<file path="src/rtl/mem_bus_arbiter_pkg.sv">
// Shared encodings for the two-port memory bus arbiter.
package mem_bus_arbiter_pkg;

   typedef enum logic [1:0] {
      ST_IDLE   = 2'd0,
      ST_ACCESS = 2'd1,
      ST_WAIT   = 2'd2,
      ST_DONE   = 2'd3
   } state_t;

   localparam logic RW_READ  = 1'b0;
   localparam logic RW_WRITE = 1'b1;

   localparam logic OWN_CPU  = 1'b0;
   localparam logic OWN_LDR  = 1'b1;

endpackage

</file>
<file path="src/rtl/rr_pick2.sv">
// Two-way winner picker: a lone requester always wins; on a tie the
// port not served last wins, or the CPU when fixed priority is selected.
module rr_pick2
   import mem_bus_arbiter_pkg::*;
(
   input  logic [1:0] i_req,        // [0] = CPU, [1] = loader
   input  logic       i_last,       // port granted most recently
   input  logic       i_prio_mode,  // 1 = CPU wins every tie
   output logic       o_grant       // winning port index
);

   // tie-break only matters when both ports request
   always_comb begin
      o_grant = OWN_CPU;
      if (i_req == 2'b10)
         o_grant = OWN_LDR;
      else if (i_req == 2'b11)
         o_grant = i_prio_mode ? OWN_CPU : ~i_last;
   end

endmodule

</file>
<file path="src/rtl/mem_bus_arbiter.sv">
// Shares one memory bus between the CPU port (C_) and the loader port (L_).
// Each transfer is IDLE -> ACCESS -> (WAIT x MEM_LAT-1) -> DONE, with a
// single MEM_EN strobe in ACCESS and a one-cycle ACK to the winner in DONE.
module mem_bus_arbiter #(
   parameter int AW       = 8,
   parameter int DW       = 8,
   parameter int MEM_LAT  = 1,
   parameter int CPU_PRIO = 0
) (
   input  logic          CLK,
   input  logic          RESET,
   input  logic          C_REQ,
   input  logic          C_RW,
   input  logic [AW-1:0] C_ADDR,
   input  logic [DW-1:0] C_WDATA,
   output logic [DW-1:0] C_RDATA,
   output logic          C_ACK,
   input  logic          L_REQ,
   input  logic          L_RW,
   input  logic [AW-1:0] L_ADDR,
   input  logic [DW-1:0] L_WDATA,
   output logic [DW-1:0] L_RDATA,
   output logic          L_ACK,
   output logic [AW-1:0] ADDR,
   output logic [DW-1:0] D_OUT,
   output logic          RW,
   output logic          MEM_EN,
   input  logic [DW-1:0] D_IN,
   output logic          OWNER
);
   import mem_bus_arbiter_pkg::*;

   // WAIT counter is wide enough to reach MEM_LAT without wrapping
   localparam int             CW        = $clog2(MEM_LAT) + 1;
   localparam logic [CW-1:0]  WAIT_LAST = CW'(MEM_LAT - 1);

   state_t        r_state;
   state_t        w_state_nxt;
   logic          r_last;
   logic          r_owner;
   logic          r_rw;
   logic [AW-1:0] r_addr;
   logic [DW-1:0] r_wdata;
   logic [DW-1:0] r_c_rdata;
   logic [DW-1:0] r_l_rdata;
   logic [CW-1:0] r_wcnt;

   logic          w_grant;
   logic          w_prio;
   logic          w_latch;
   logic          w_mem_en;
   logic          w_done;
   logic          w_capture;

   assign w_prio = (CPU_PRIO != 0);

   rr_pick2 u_rr_pick2 (
      .i_req       ({L_REQ, C_REQ}),
      .i_last      (r_last),
      .i_prio_mode (w_prio),
      .o_grant     (w_grant)
   );

   // state register
   always_ff @(posedge CLK) begin
      if (RESET) r_state <= ST_IDLE;
      else       r_state <= w_state_nxt;
   end

   // next state plus per-state strobes; read data is captured on the last
   // cycle before DONE, which is ACCESS itself when MEM_LAT is 1
   always_comb begin
      w_state_nxt = r_state;
      w_latch     = 1'b0;
      w_mem_en    = 1'b0;
      w_done      = 1'b0;
      w_capture   = 1'b0;
      case (r_state)
         ST_IDLE: begin
            if (C_REQ || L_REQ) begin
               w_latch     = 1'b1;
               w_state_nxt = ST_ACCESS;
            end
         end
         ST_ACCESS: begin
            w_mem_en = 1'b1;
            if (MEM_LAT > 1) begin
               w_state_nxt = ST_WAIT;
            end else begin
               w_state_nxt = ST_DONE;
               w_capture   = (r_rw == RW_READ);
            end
         end
         ST_WAIT: begin
            if (r_wcnt == WAIT_LAST) begin
               w_state_nxt = ST_DONE;
               w_capture   = (r_rw == RW_READ);
            end
         end
         ST_DONE: begin
            w_done      = 1'b1;
            w_state_nxt = ST_IDLE;
         end
         default: w_state_nxt = ST_IDLE;
      endcase
   end

   // grant latches, wait counter and read-data holding registers
   always_ff @(posedge CLK) begin
      if (RESET) begin
         r_last    <= OWN_LDR;
         r_owner   <= OWN_CPU;
         r_rw      <= RW_READ;
         r_addr    <= '0;
         r_wdata   <= '0;
         r_c_rdata <= '0;
         r_l_rdata <= '0;
         r_wcnt    <= '0;
      end else begin
         if (w_latch) begin
            r_owner <= w_grant;
            r_last  <= w_grant;
            r_rw    <= (w_grant == OWN_LDR) ? L_RW    : C_RW;
            r_addr  <= (w_grant == OWN_LDR) ? L_ADDR  : C_ADDR;
            r_wdata <= (w_grant == OWN_LDR) ? L_WDATA : C_WDATA;
         end
         if (r_state == ST_ACCESS)
            r_wcnt <= CW'(1);
         else if (r_state == ST_WAIT)
            r_wcnt <= r_wcnt + 1'b1;
         if (w_capture && (r_owner == OWN_CPU)) r_c_rdata <= D_IN;
         if (w_capture && (r_owner == OWN_LDR)) r_l_rdata <= D_IN;
      end
   end

   assign ADDR    = r_addr;
   assign D_OUT   = r_wdata;
   assign RW      = (r_rw == RW_WRITE);
   assign MEM_EN  = w_mem_en;
   assign OWNER   = r_owner;
   assign C_ACK   = w_done && (r_owner == OWN_CPU);
   assign L_ACK   = w_done && (r_owner == OWN_LDR);
   assign C_RDATA = r_c_rdata;
   assign L_RDATA = r_l_rdata;

endmodule

</file>
<file path="config.mk">
export PLATFORM = ihp-sg13g2
export DESIGN_NAME = mem_bus_arbiter
export DESIGN_NICKNAME = d
export VERILOG_FILES = /design/src/rtl/mem_bus_arbiter_pkg.sv /design/src/rtl/rr_pick2.sv /design/src/rtl/mem_bus_arbiter.sv
export SDC_FILE = /design/constraint.sdc
export NUM_CORES = 1
export LEC_CHECK = 0
export BUFFER_PORTS_ARGS = -buffer_cell sg13g2_buf_2
export CAP_MARGIN = 20
export CORE_MARGIN = 22
export CORE_UTILIZATION = 54
export DETAILED_ROUTE_END_ITERATION = 8
export HOLD_SLACK_MARGIN = 0.02
export PLACE_DENSITY = 0.91
export SYNTH_ARGS = -nofsm -noshare
export SYNTH_HDL_FRONTEND = slang
export SYNTH_SLANG_ARGS = --single-unit
</file>
<file path="constraint.sdc">
create_clock -name CLK -period 2.4 [get_ports CLK]
set_input_delay 0.36 -clock CLK [delete_from_list [all_inputs] [get_ports CLK]]
set_output_delay 0.36 -clock CLK [all_outputs]
set_load 0.01 [all_outputs]
</file>
<file path="ihp-sg13g2_excerpts/config.mk">
# From ihp-sg13g2/config.mk (excerpt)
# The design's config.mk overrides what is set with ?=.
export DONT_USE_CELLS += \
sg13g2_lgcp_1 \
sg13g2_sighold \
sg13g2_slgcp_1 \
sg13g2_dfrbp_2
export IO_PLACER_V ?= Metal2
export IO_PLACER_H ?= Metal3
export CORE_MARGIN ?= 17.5
export PLACE_DENSITY ?= 0.65
export MIN_ROUTING_LAYER    ?= Metal2
export MAX_ROUTING_LAYER    ?= Metal5
</file>
<file path="ihp-sg13g2_excerpts/tech.lef">
# From ihp-sg13g2/lef/sg13g2_tech.lef (excerpt)
LAYER Metal2
  TYPE ROUTING ;
  DIRECTION VERTICAL ;
  PITCH 0.48 ;
  WIDTH 0.20 ;
END Metal2
LAYER Metal3
  TYPE ROUTING ;
  DIRECTION HORIZONTAL ;
  PITCH 0.42 ;
  WIDTH 0.20 ;
END Metal3
LAYER Metal4
  TYPE ROUTING ;
  DIRECTION VERTICAL ;
  PITCH 0.48 ;
  WIDTH 0.20 ;
END Metal4
LAYER Metal5
  TYPE ROUTING ;
  DIRECTION HORIZONTAL ;
  PITCH 0.42 ;
  WIDTH 0.20 ;
END Metal5
# From ihp-sg13g2/lef/sg13g2_stdcell.lef (excerpt)
SITE CoreSite
  CLASS CORE ;
  SIZE 0.48 BY 3.78 ;
END CoreSite
</file>
<file path="ihp-sg13g2_excerpts/setRC.tcl">
# From ihp-sg13g2/setRC.tcl (excerpt)
# kohm/um and pF/um, for estimates until the routed wires are extracted.
set_layer_rc -layer Metal2 -resistance 2.53519E-03 -capacitance 1.69121E-04
set_layer_rc -layer Metal3 -resistance 1.54329E-03 -capacitance 1.82832E-04
set_layer_rc -layer Metal4 -resistance 6.31424E-04 -capacitance 1.66454E-04
set_layer_rc -layer Metal5 -resistance 6.84051E-04 -capacitance 8.57431E-05
set_wire_rc -signal -resistance 2.07259E-03 -capacitance 1.73072E-04
set_wire_rc -clock -resistance 2.48603E-03 -capacitance 1.44812E-04
</file>
<file path="ihp-sg13g2_excerpts/cells.lib">
/* Parts of the Liberty data used for synthesis and timing (excerpt, values as in the source).
   Cells: for some kinds of gate, the type with the most total area after synthesis of run 1. It
   also covers part of the worst setup path after layout of run 1. Delay tables are given for some
   arcs of that path, cut to the rows and columns near its slews and loads. Where several tables fit
   an arc's edges, the slowest sets its delay; tables that set no delay on this path are left out.
   Further tables are examples, with their first few index points only. Other cells, attributes and
   tables are omitted. */
/* ihp-sg13g2/lib/sg13g2_stdcell_typ_1p20V_25C.lib */
library (sg13g2_stdcell_typ_1p20V_25C) {
  delay_model : table_lookup;
  capacitive_load_unit (1,pf);
  leakage_power_unit : "1pW";
  time_unit : "1ns";
  voltage_unit : "1V";
  nom_temperature : 25;
  nom_voltage : 1.2;
  operating_conditions (sg13g2_stdcell_typ_1p20V_25C) {
    process : 1;
    temperature : 25;
    voltage : 1.2;
  }
  power_lut_template (POWER_7x7ds1) {
    variable_1 : input_transition_time;
    variable_2 : total_output_net_capacitance;
  }
  lu_table_template (TIMING_DELAY_7x7ds1) {
    variable_1 : input_net_transition;
    variable_2 : total_output_net_capacitance;
  }
  power_lut_template (passive_POWER_7x1ds1) {
    variable_1 : input_transition_time;
  }
  cell (sg13g2_a21oi_1) {
    area : 9.072;
    cell_leakage_power : 114.477;
    pin (Y) {
      direction : "output";
      function : "!((A1*A2)+B1)";
      timing () {
        related_pin : "B1";
        timing_sense : negative_unate;
        timing_type : combinational;
        when : "(A1 * !A2)";
        cell_rise (TIMING_DELAY_7x7ds1) {
          index_1 ("0.0186, 0.0966");
          index_2 ("0.001, 0.0234");
          values ( \
            "0.0442518, 0.177882", \
            "0.0714742, 0.213119" \
          );
        }
      }
      internal_power () {
        related_pin : "B1";
        rise_power (POWER_7x7ds1) {
          index_1 ("0.0186, 0.0966, 0.174");
          index_2 ("0.001, 0.0234");
          values ( \
            "0.00220478, 0.00264468", \
            "0.00214634, 0.00240001", \
            "0.00229774, 0.00232475" \
          );
        }
      }
    }
    pin (A1) {
      direction : "input";
      capacitance : 0.00301392;
    }
    pin (A2) {
      direction : "input";
      capacitance : 0.00304949;
    }
    pin (B1) {
      direction : "input";
      capacitance : 0.00287829;
    }
  }
  cell (sg13g2_buf_1) {
    area : 7.2576;
    pin (X) {
      direction : "output";
      function : "A";
      timing () {
        related_pin : "A";
        timing_sense : positive_unate;
        timing_type : combinational;
        cell_rise (TIMING_DELAY_7x7ds1) {
          index_1 ("0.0186, 0.0966, 0.174, 0.3294");
          index_2 ("0.001, 0.0234, 0.039");
          values ( \
            "0.0497009, 0.115315, 0.158891", \
            "0.0829743, 0.149228, 0.192875", \
            "0.103788, 0.170779, 0.214343", \
            "0.132908, 0.202704, 0.246186" \
          );
        }
      }
    }
    pin (A) {
      direction : "input";
      capacitance : 0.00226339;
    }
  }
  cell (sg13g2_dfrbpq_1) {
    area : 48.9888;
    cell_leakage_power : 510.516;
    pin (Q) {
      direction : "output";
      function : "IQ";
      timing () {
        related_pin : "CLK";
        timing_sense : non_unate;
        timing_type : rising_edge;
        cell_fall (TIMING_DELAY_7x7ds1) {
          index_1 ("0.0186, 0.0966");
          index_2 ("0.0234, 0.039, 0.0648");
          values ( \
            "0.209118, 0.243731, 0.300859", \
            "0.246853, 0.281603, 0.338701" \
          );
        }
      }
    }
    pin (CLK) {
      direction : "input";
      capacitance : 0.00276968;
      internal_power () {
        rise_power (passive_POWER_7x1ds1) {
          index_1 ("0.0186, 0.0966, 0.174");
          values ( \
            "0.0110468, 0.0106605, 0.0106869" \
          );
        }
      }
    }
    pin (D) {
      direction : "input";
      capacitance : 0.00141962;
    }
    pin (RESET_B) {
      direction : "input";
      capacitance : 0.00508666;
    }
    ff (IQ,IQN) {
      clear : "RESET_B'";
      clocked_on : "CLK";
      next_state : "D";
    }
  }
  cell (sg13g2_mux2_1) {
    area : 18.144;
    cell_leakage_power : 246.339;
    pin (X) {
      direction : "output";
      function : "(!S*A0)+(S*A1)";
    }
    pin (A0) {
      direction : "input";
      capacitance : 0.00278055;
    }
    pin (A1) {
      direction : "input";
      capacitance : 0.00288461;
    }
    pin (S) {
      direction : "input";
      capacitance : 0.00505031;
    }
  }
  cell (sg13g2_nor2_1) {
    area : 7.2576;
    pin (Y) {
      direction : "output";
      function : "!(A+B)";
      timing () {
        related_pin : "A";
        timing_sense : negative_unate;
        timing_type : combinational;
        cell_rise (TIMING_DELAY_7x7ds1) {
          index_1 ("0.0186, 0.0966, 0.174");
          index_2 ("0.001, 0.0234");
          values ( \
            "0.0419479, 0.172917", \
            "0.0656106, 0.20404", \
            "0.078468, 0.231196" \
          );
        }
      }
    }
    pin (A) {
      direction : "input";
      capacitance : 0.00304068;
    }
    pin (B) {
      direction : "input";
      capacitance : 0.00291906;
    }
  }
  cell (sg13g2_nor2b_1) {
    area : 9.072;
    cell_leakage_power : 130.258;
    pin (Y) {
      direction : "output";
      function : "!(A+!B_N)";
      timing () {
        related_pin : "B_N";
        timing_sense : positive_unate;
        timing_type : combinational;
        cell_rise (TIMING_DELAY_7x7ds1) {
          index_1 ("0.0186, 0.0966, 0.174");
          index_2 ("0.0234, 0.039");
          values ( \
            "0.203199, 0.292994", \
            "0.236985, 0.327056", \
            "0.258726, 0.348764" \
          );
        }
      }
    }
    pin (A) {
      direction : "input";
      capacitance : 0.00292348;
    }
    pin (B_N) {
      direction : "input";
      capacitance : 0.00226593;
    }
  }
  cell (sg13g2_o21ai_1) {
    area : 9.072;
    pin (Y) {
      direction : "output";
      function : "!((A1+A2)*B1)";
      timing () {
        related_pin : "A2";
        timing_sense : negative_unate;
        timing_type : combinational;
        cell_fall (TIMING_DELAY_7x7ds1) {
          index_1 ("0.0186, 0.0966, 0.174, 0.3294");
          index_2 ("0.001, 0.0234");
          values ( \
            "0.0393224, 0.133673", \
            "0.0625656, 0.168741", \
            "0.0752713, 0.197652", \
            "0.0903018, 0.244209" \
          );
        }
      }
    }
    pin (A1) {
      direction : "input";
      capacitance : 0.00337155;
    }
    pin (A2) {
      direction : "input";
      capacitance : 0.0033406;
    }
    pin (B1) {
      direction : "input";
      capacitance : 0.00320963;
    }
  }
}
</file>
The excerpt's cells in the synthesized netlist of run 1
{"lib_cell": "dfrbpq_1", "count": 38, "area_um2": 1861.6}
{"lib_cell": "a21oi_1", "count": 39, "area_um2": 353.8}
{"lib_cell": "mux2_1", "count": 16, "area_um2": 290.3}
{"lib_cell": "nor2b_1", "count": 27, "area_um2": 244.9}
{"lib_cell": "o21ai_1", "count": 19, "area_um2": 172.4}
{"lib_cell": "buf_1", "count": 9, "area_um2": 65.3}
{"lib_cell": "nor2_1", "count": 4, "area_um2": 29.0}
{"lib_cell": "types not in the excerpt (14)", "count": 41, "area_um2": 480.8}
{"lib_cell": "total", "count": 193, "area_um2": 3498.2}

Slew, load and delay along the final worst setup path of run 1
With extracted wires. A load is pins plus wire; the timer also models wire resistance, so a delay can differ from the table's value at that load.
{"block": "layout_path_start", "path_kind": "reg2reg", "launch_clock_arrival_ns": 0.2132}
{"lib_cell": "dfrbpq_1", "pins": "CLK to Q", "edges": "rise to fall", "input_wire_delay_ns": 0.0000, "in_slew_ns": 0.0383, "fanout": 8, "output_load_pF": 0.0371, "cell_delay_ns": 0.2487}
{"lib_cell": "nor2_1", "pins": "A to Y", "edges": "fall to rise", "input_wire_delay_ns": 0.0005, "in_slew_ns": 0.1187, "fanout": 3, "output_load_pF": 0.0108, "cell_delay_ns": 0.1316}
{"lib_cell": "nor2b_1", "pins": "B_N to Y", "edges": "rise to rise", "input_wire_delay_ns": 0.0001, "in_slew_ns": 0.1111, "fanout": 8, "output_load_pF": 0.0359, "cell_delay_ns": 0.3127}
{"lib_cell": "buf_1", "pins": "A to X", "edges": "rise to rise", "input_wire_delay_ns": 0.0000, "in_slew_ns": 0.3048, "fanout": 8, "output_load_pF": 0.0289, "cell_delay_ns": 0.2128}
{"lib_cell": "buf_1", "pins": "A to X", "edges": "rise to rise", "input_wire_delay_ns": 0.0002, "in_slew_ns": 0.1251, "fanout": 8, "output_load_pF": 0.0379, "cell_delay_ns": 0.1972}
{"lib_cell": "o21ai_1", "pins": "A2 to Y", "edges": "rise to fall", "input_wire_delay_ns": 0.0005, "in_slew_ns": 0.1598, "fanout": 1, "output_load_pF": 0.0049, "cell_delay_ns": 0.0936}
{"lib_cell": "a21oi_1", "pins": "B1 to Y", "edges": "fall to rise", "input_wire_delay_ns": 0.0000, "in_slew_ns": 0.0639, "fanout": 1, "output_load_pF": 0.0035, "cell_delay_ns": 0.0756}
{"block": "layout_capture", "arrival_ns": 1.4868, "required_time_ns": 2.4918, "setup_slack_ns": 1.0050}

==> out/results.ini, run 1 <==
[critical_path]
cp.arrival_ns = 1.49
worst_setup_path_start_kind = flop
critPathKind = flop to flop
max_stage_delay_ns = 0.31
cp_cell_sequence = nor2_1, nor2b_1, buf_1, buf_1, o21ai_1, a21oi_1
cp_max_fo = 8
critPathTopFamily = simple AND/OR/NAND/NOR gates
crit_top_cell = buf_1
path_buf_inv = 2
slowest_stage = nor2b_1
cp-end-kind = flop
crit_required_ns = 2.49

[drt]
ant_nets = 0
first_pass_iters = 4
highest_layer = Metal5
metal2_length_mm = 4.317
metal3_length_mm = 3.232
wl_metal4_um = 155
drc_errors = 0
avgRoutedWirePerCell_um = 23.75
avgViaCountPerCell = 5.197
vias = 1689
totalWireLength_mm = 7.719
drt-initial-drc-count = 118

[pwr]
p_leak_nw = 137.4
p_int_mw = 1.254
combPwrFrac_pct = 18.9
p_total_mw = 1.579
swShare_pct = 20.58
sequentialPowerShare_pct = 63.5
power_frac_clock_pct = 17.6
irDropWorstVdd_v = 0.002980
power.switching_uw = 324.8
cellPowerDensity_nw_per_um2 = 341.7

[floorplanning]
die_area_um2 = 15500
fp.coreArea_um2 = 6363
rows = 21
start_util_pct = 54.98
io_pins = 83
dieHeight_um = 124.5
tap_cells = 0
die-width_um = 124.5

[sta]
tightest_slew_ns = 0.3718
period_share_pct = 58.13
drv_fanout = 0
max-slew-margin-rel_pct = 85.17
min_period_ns = 1.395
finalWorstSetupSlack_ns = 1.005
fmax_ghz = 0.7168
totalNegativeSetupSlack_ns = 0
finalMaxSlewViolations = 0
hold_violations = 0
finClkSkew_ns = 0.004017
rsz0062_at_grt = false
finalSetupViolations = 0

[run_status]
status = finished, final reports clean

[clock_tree]
clock_path_buffers = 2
tritoncts = built
cts_resized = 0
clkTransAtPathRegs_ns = 0.04
ctsHoldBuffers = 0
root_buffer = buf_4
cts_buffers = 9
cts-htree-levels = 3
cts_setup_buffers = 0
cts.sinks = 38
clkLatencyLatePin_ns = 0.22

[placement]
gp_congestion = 0.5720
post-dp-hpwl_mm = 6.441
portBuffers = 82
place_worst_setup_slack_ns = 0.9379
dp_cells = 314

[yosys]
avgSynthCellArea_um2 = 18.13
syn-instance-count = 193
yosysUniqueCellTypes = 21
synth-seq-cells = 38
synth_largest_area_cell = dfrbpq_1
synth-warning-count = 1
yosysSeqAreaShare_pct = 53.22
synth_area_leaders = dfrbpq_1 53%, a21oi_1 10%, mux2_1 8.3%
syn_area_um2 = 3498
synth.top_cell.area_share_pct = 53.22

[worst_hold_path]
hp-class = flop to flop

[layout]
drive_gt1_share_pct = 28.92
final_cell_mix = 82 x buf_2, 39 x a21oi_1, 38 x dfrbpq_1, 38 x tiehi, 27 x nor2b_1
diodes = 0
nNetsFinal = 371
final_cells = 325
final_common_cell = buf_2
syn2layout_area_growth_pct = 32.05
fin_util_pct = 72.60

[global_route]
grt_pass1_vias = 1772
overflow = 0
grt.total_usage_pct = 6.973
antenna_found_initial = 0
grt_max_degree = 9
grt_pass1_wl_mm = 11.73

[run]
drv_cap = 0

==> cell families (layout without fill, tap and decap cells) <==
logic type	Yosys count	after routing	synth area share (%)
AO/OA/AOI/OAI	59	59	15.46
XOR/XNOR	2	2	0.8299
buffers and inverters	19	114	5.083
flip-flops	38	38	53.22
multiplexers	16	16	8.299
other	1	38	0.2075
AND/OR/NAND/NOR	58	58	16.91
==> sequential cells by signal (all words and copies together), names as in the netlist <==
name	cells
ADDR	8
C_RDATA	8
D_OUT	8
L_RDATA	8
r_state	2
OWNER	1
RW	1
r_last	1
r_wcnt	1
==> final cells by class <==
class | count | area [um2]
sequential | 38 | 1862
tie | 38 | 275.8
clock buffer | 9 | 130.6
multi-input combinational | 135 | 1452
timing repair buffer | 99 | 867.3
fill | 290 | 1744
inverter | 4 | 21.77
clock inverter | 2 | 10.89
==> synth_stat cells (all sizes together) <==
cell type  number
a21oi          40
and3           18
buf            15
dfrbpq         38
inv             4
mux2           16
nand2           2
nand2b          2
nand3           1
nor2            4
nor2b          28
nor3            3
o21ai          19
tiehi           1
xnor2           1
xor2            1
==> final timing paths <==
| kind | depth (start not counted) | startpoint | to | slack [ns] |
|---|---|---|---|---|
| hold reg to reg | 2 | r_last | r_last | 0.34 |
| hold / removal | 2 | r_last | r_last | 0.34 |
| setup reg to reg | 6 | r_state[0] | D_OUT[0] | 1.00 |
| setup / recovery | 6 | r_state[0] | D_OUT[0] | 1.00 |
==> metrics by stage <==
step	hold WS, ns	area (um2)
floorplan	0.2952	3767
global placement	0.3207	4478
detailed placement	0.3246	4478
CTS	0.3370	4619
global route	0.3372	4619
finish	0.3356	4619
==> power by group through the flow <==
stage / combinational [mW] / clock, mW / sequential (mW)
detailed placement: 0.299 / 0 / 1.01
global placement: 0.291 / 0 / 1.01
CTS: 0.301 / 0.287 / 1.00
global route: 0.327 / 0.313 / 1.01
finish: 0.298 / 0.278 / 1.00
floorplan: 0.179 / 0 / 1.02
==> layer usage <==
layer	vias to the layer above	global-route usage [%]
Metal5	-	0
Metal4	2	0
Metal3	30	10.25
Metal2	732	18.73
Metal1	925	-
==> worst reg2reg max path, stage delays in order, from the launching register on <==
cell,delay [ns]
dfrbpq_1,0.25
nor2_1,0.13
nor2b_1,0.31
buf_1,0.21
buf_1,0.20
o21ai_1,0.09
a21oi_1,0.08
(Power assumes the default switching activity.)
==> inputs of run 2 (changes only) <==
--- a/config.mk
+++ b/config.mk
@@ -8,10 +8,10 @@
 export BUFFER_PORTS_ARGS = -buffer_cell sg13g2_buf_2
 export CAP_MARGIN = 20
 export CORE_MARGIN = 22
-export CORE_UTILIZATION = 54
+export CORE_UTILIZATION = 50
 export DETAILED_ROUTE_END_ITERATION = 8
 export HOLD_SLACK_MARGIN = 0.02
-export PLACE_DENSITY = 0.91
+export PLACE_DENSITY = 0.86
 export SYNTH_ARGS = -nofsm -noshare
 export SYNTH_HDL_FRONTEND = slang
 export SYNTH_SLANG_ARGS = --single-unit
==> constraint.sdc (replaced) <==
create_clock -name CLK -period 1.3 [get_ports CLK]
set_input_delay 0.195 -clock CLK [delete_from_list [all_inputs] [get_ports CLK]]
set_output_delay 0.195 -clock CLK [all_outputs]
set_load 0.01 [all_outputs]
==> out/results.ini, run 2 (synthesis gave the netlist of run 1 again) <==
[clock_tree]
clkLatencyLatePin_ns = 0.23
cts_buffers = 9
cts.sinks = 38
cts-htree-levels = 3
clkTransAtPathRegs_ns = 0.04
ctsHoldBuffers = 0
cts_resized = 0
root_buffer = buf_4
clock_path_buffers = 2
tritoncts = built
cts_setup_buffers = 0

[floorplanning]
start_util_pct = 52.76
dieHeight_um = 127.6
die_area_um2 = 16290
die-width_um = 127.6
fp.coreArea_um2 = 6630
tap_cells = 0
io_pins = 83
rows = 21

[drt]
ant_nets = 0
totalWireLength_mm = 7.801
avgViaCountPerCell = 5.045
first_pass_iters = 4
vias = 1665
drc_errors = 0
avgRoutedWirePerCell_um = 23.64
drt-initial-drc-count = 46

[pwr]
swShare_pct = 20.42
power_frac_clock_pct = 17.5
power.switching_uw = 596.4
p_leak_nw = 143.3
p_total_mw = 2.921
cellPowerDensity_nw_per_um2 = 626.8
irDropWorstVdd_v = 0.006318
p_int_mw = 2.324
combPwrFrac_pct = 19.1
sequentialPowerShare_pct = 63.4

[critical_path]
critPathKind = flop to flop
cp_cell_sequence = nor2_1, nor2b_1, buf_1, buf_1, o21ai_1, a21oi_1
r2r_slack_ns = 0.18
crit_required_ns = 1.40
max_stage_delay_ns = 0.24
cp-end-kind = flop
crit_top_cell = buf_1
cp.arrival_ns = 1.22
slowest_stage = dfrbpq_1
worst-r2r-cell-count = 6
cp_max_fo = 8
worst_setup_path_start_kind = flop

[placement]
gp_congestion = 0.5704
post-dp-hpwl_mm = 6.531
portBuffers = 82

[layout]
final_cell_mix = 84 x buf_2, 39 x a21oi_1, 38 x dfrbpq_1, 38 x tiehi, 27 x nor2b_1
diodes = 0
final_common_cell = buf_2
multi_input_area_um2 = 1452
nFillCells = 353
nNetsFinal = 376
syn2layout_area_growth_pct = 33.20
register_area_um2 = 1862
drive_gt1_share_pct = 29.09

[sta]
drv_fanout = 0
hold_violations = 0
totalNegativeSetupSlack_ns = 0
min_period_ns = 1.123
finalSetupViolations = 0
fmax_ghz = 0.8908
finClkSkew_ns = 0.005034
rsz0062_at_grt = false
period_share_pct = 86.35
finalMaxSlewViolations = 0
max-slew-margin-rel_pct = 91.16
tightest_slew_ns = 0.2218

[global_route]
grt_pass1_wl_mm = 11.62
antenna_found_initial = 0
grt_pass1_vias = 1758
grt_max_degree = 9
overflow = 0
grt.total_usage_pct = 6.740

[worst_hold_path]
hold-path-cell-count = 3
hp-class = input port to flop

[run]
drv_cap = 0

[run_status]
status = finished, final reports clean

-- run 2: final cells by class --
type                    count  area share, %
flip-flops and latches     38          39.95
clock inverters             2         0.2336
inverters                   4         0.4673
tie cells                  38          5.919
multi-input cells         135          31.15
repair buffers            104          19.47
clock buffers               9          2.804
-- run 2: worst paths after layout --
kind | from | endpoint
hold / removal | C_ADDR[5] | ADDR[5]
hold reg to reg | D_OUT[3] | D_OUT[3]
setup / recovery | r_state[0] | ADDR[1]
setup reg to reg | r_state[0] | ADDR[1]
-- run 2: per-stage QoR --
step	instances	setup slack, ns	cell area, um2	utilization, %	hold slack, ns
final	330	0.1774	4659	70.28	0.1792
after CTS	330	0.1774	4659	70.28	0.1721
after global routing	330	0.07215	4659	70.28	0.1605
after floorplan	230	0.2465	3767	-	0.2952
after detailed placement	319	0.1962	4518	68.14	0.3250
after global placement	319	0.2395	4518	68.14	0.3181
-- run 2: power by group through the flow --
stage / Combinational [mW] / Sequential, mW / Clock, mW
floorplan: 0.330 / 1.88 / 0
global placement: 0.549 / 1.86 / 0
detailed placement: 0.564 / 1.87 / 0
CTS: 0.566 / 1.85 / 0.523
global route: 0.618 / 1.86 / 0.563
finish: 0.559 / 1.85 / 0.510
-- run 2: critical path, delay by kind of cell, from the launching register on --
family	cells	cell delay (ns)
flops	1	0.24
buf+inv	2	0.32
simple gates	2	0.29
compound gates	2	0.16
-- run 2: per-layer routing --
layer   global-route usage [%]  wire [um]
Metal5                       0          0
Metal4                       0         70
Metal3                   9.678       3157
Metal2                   18.40       4573
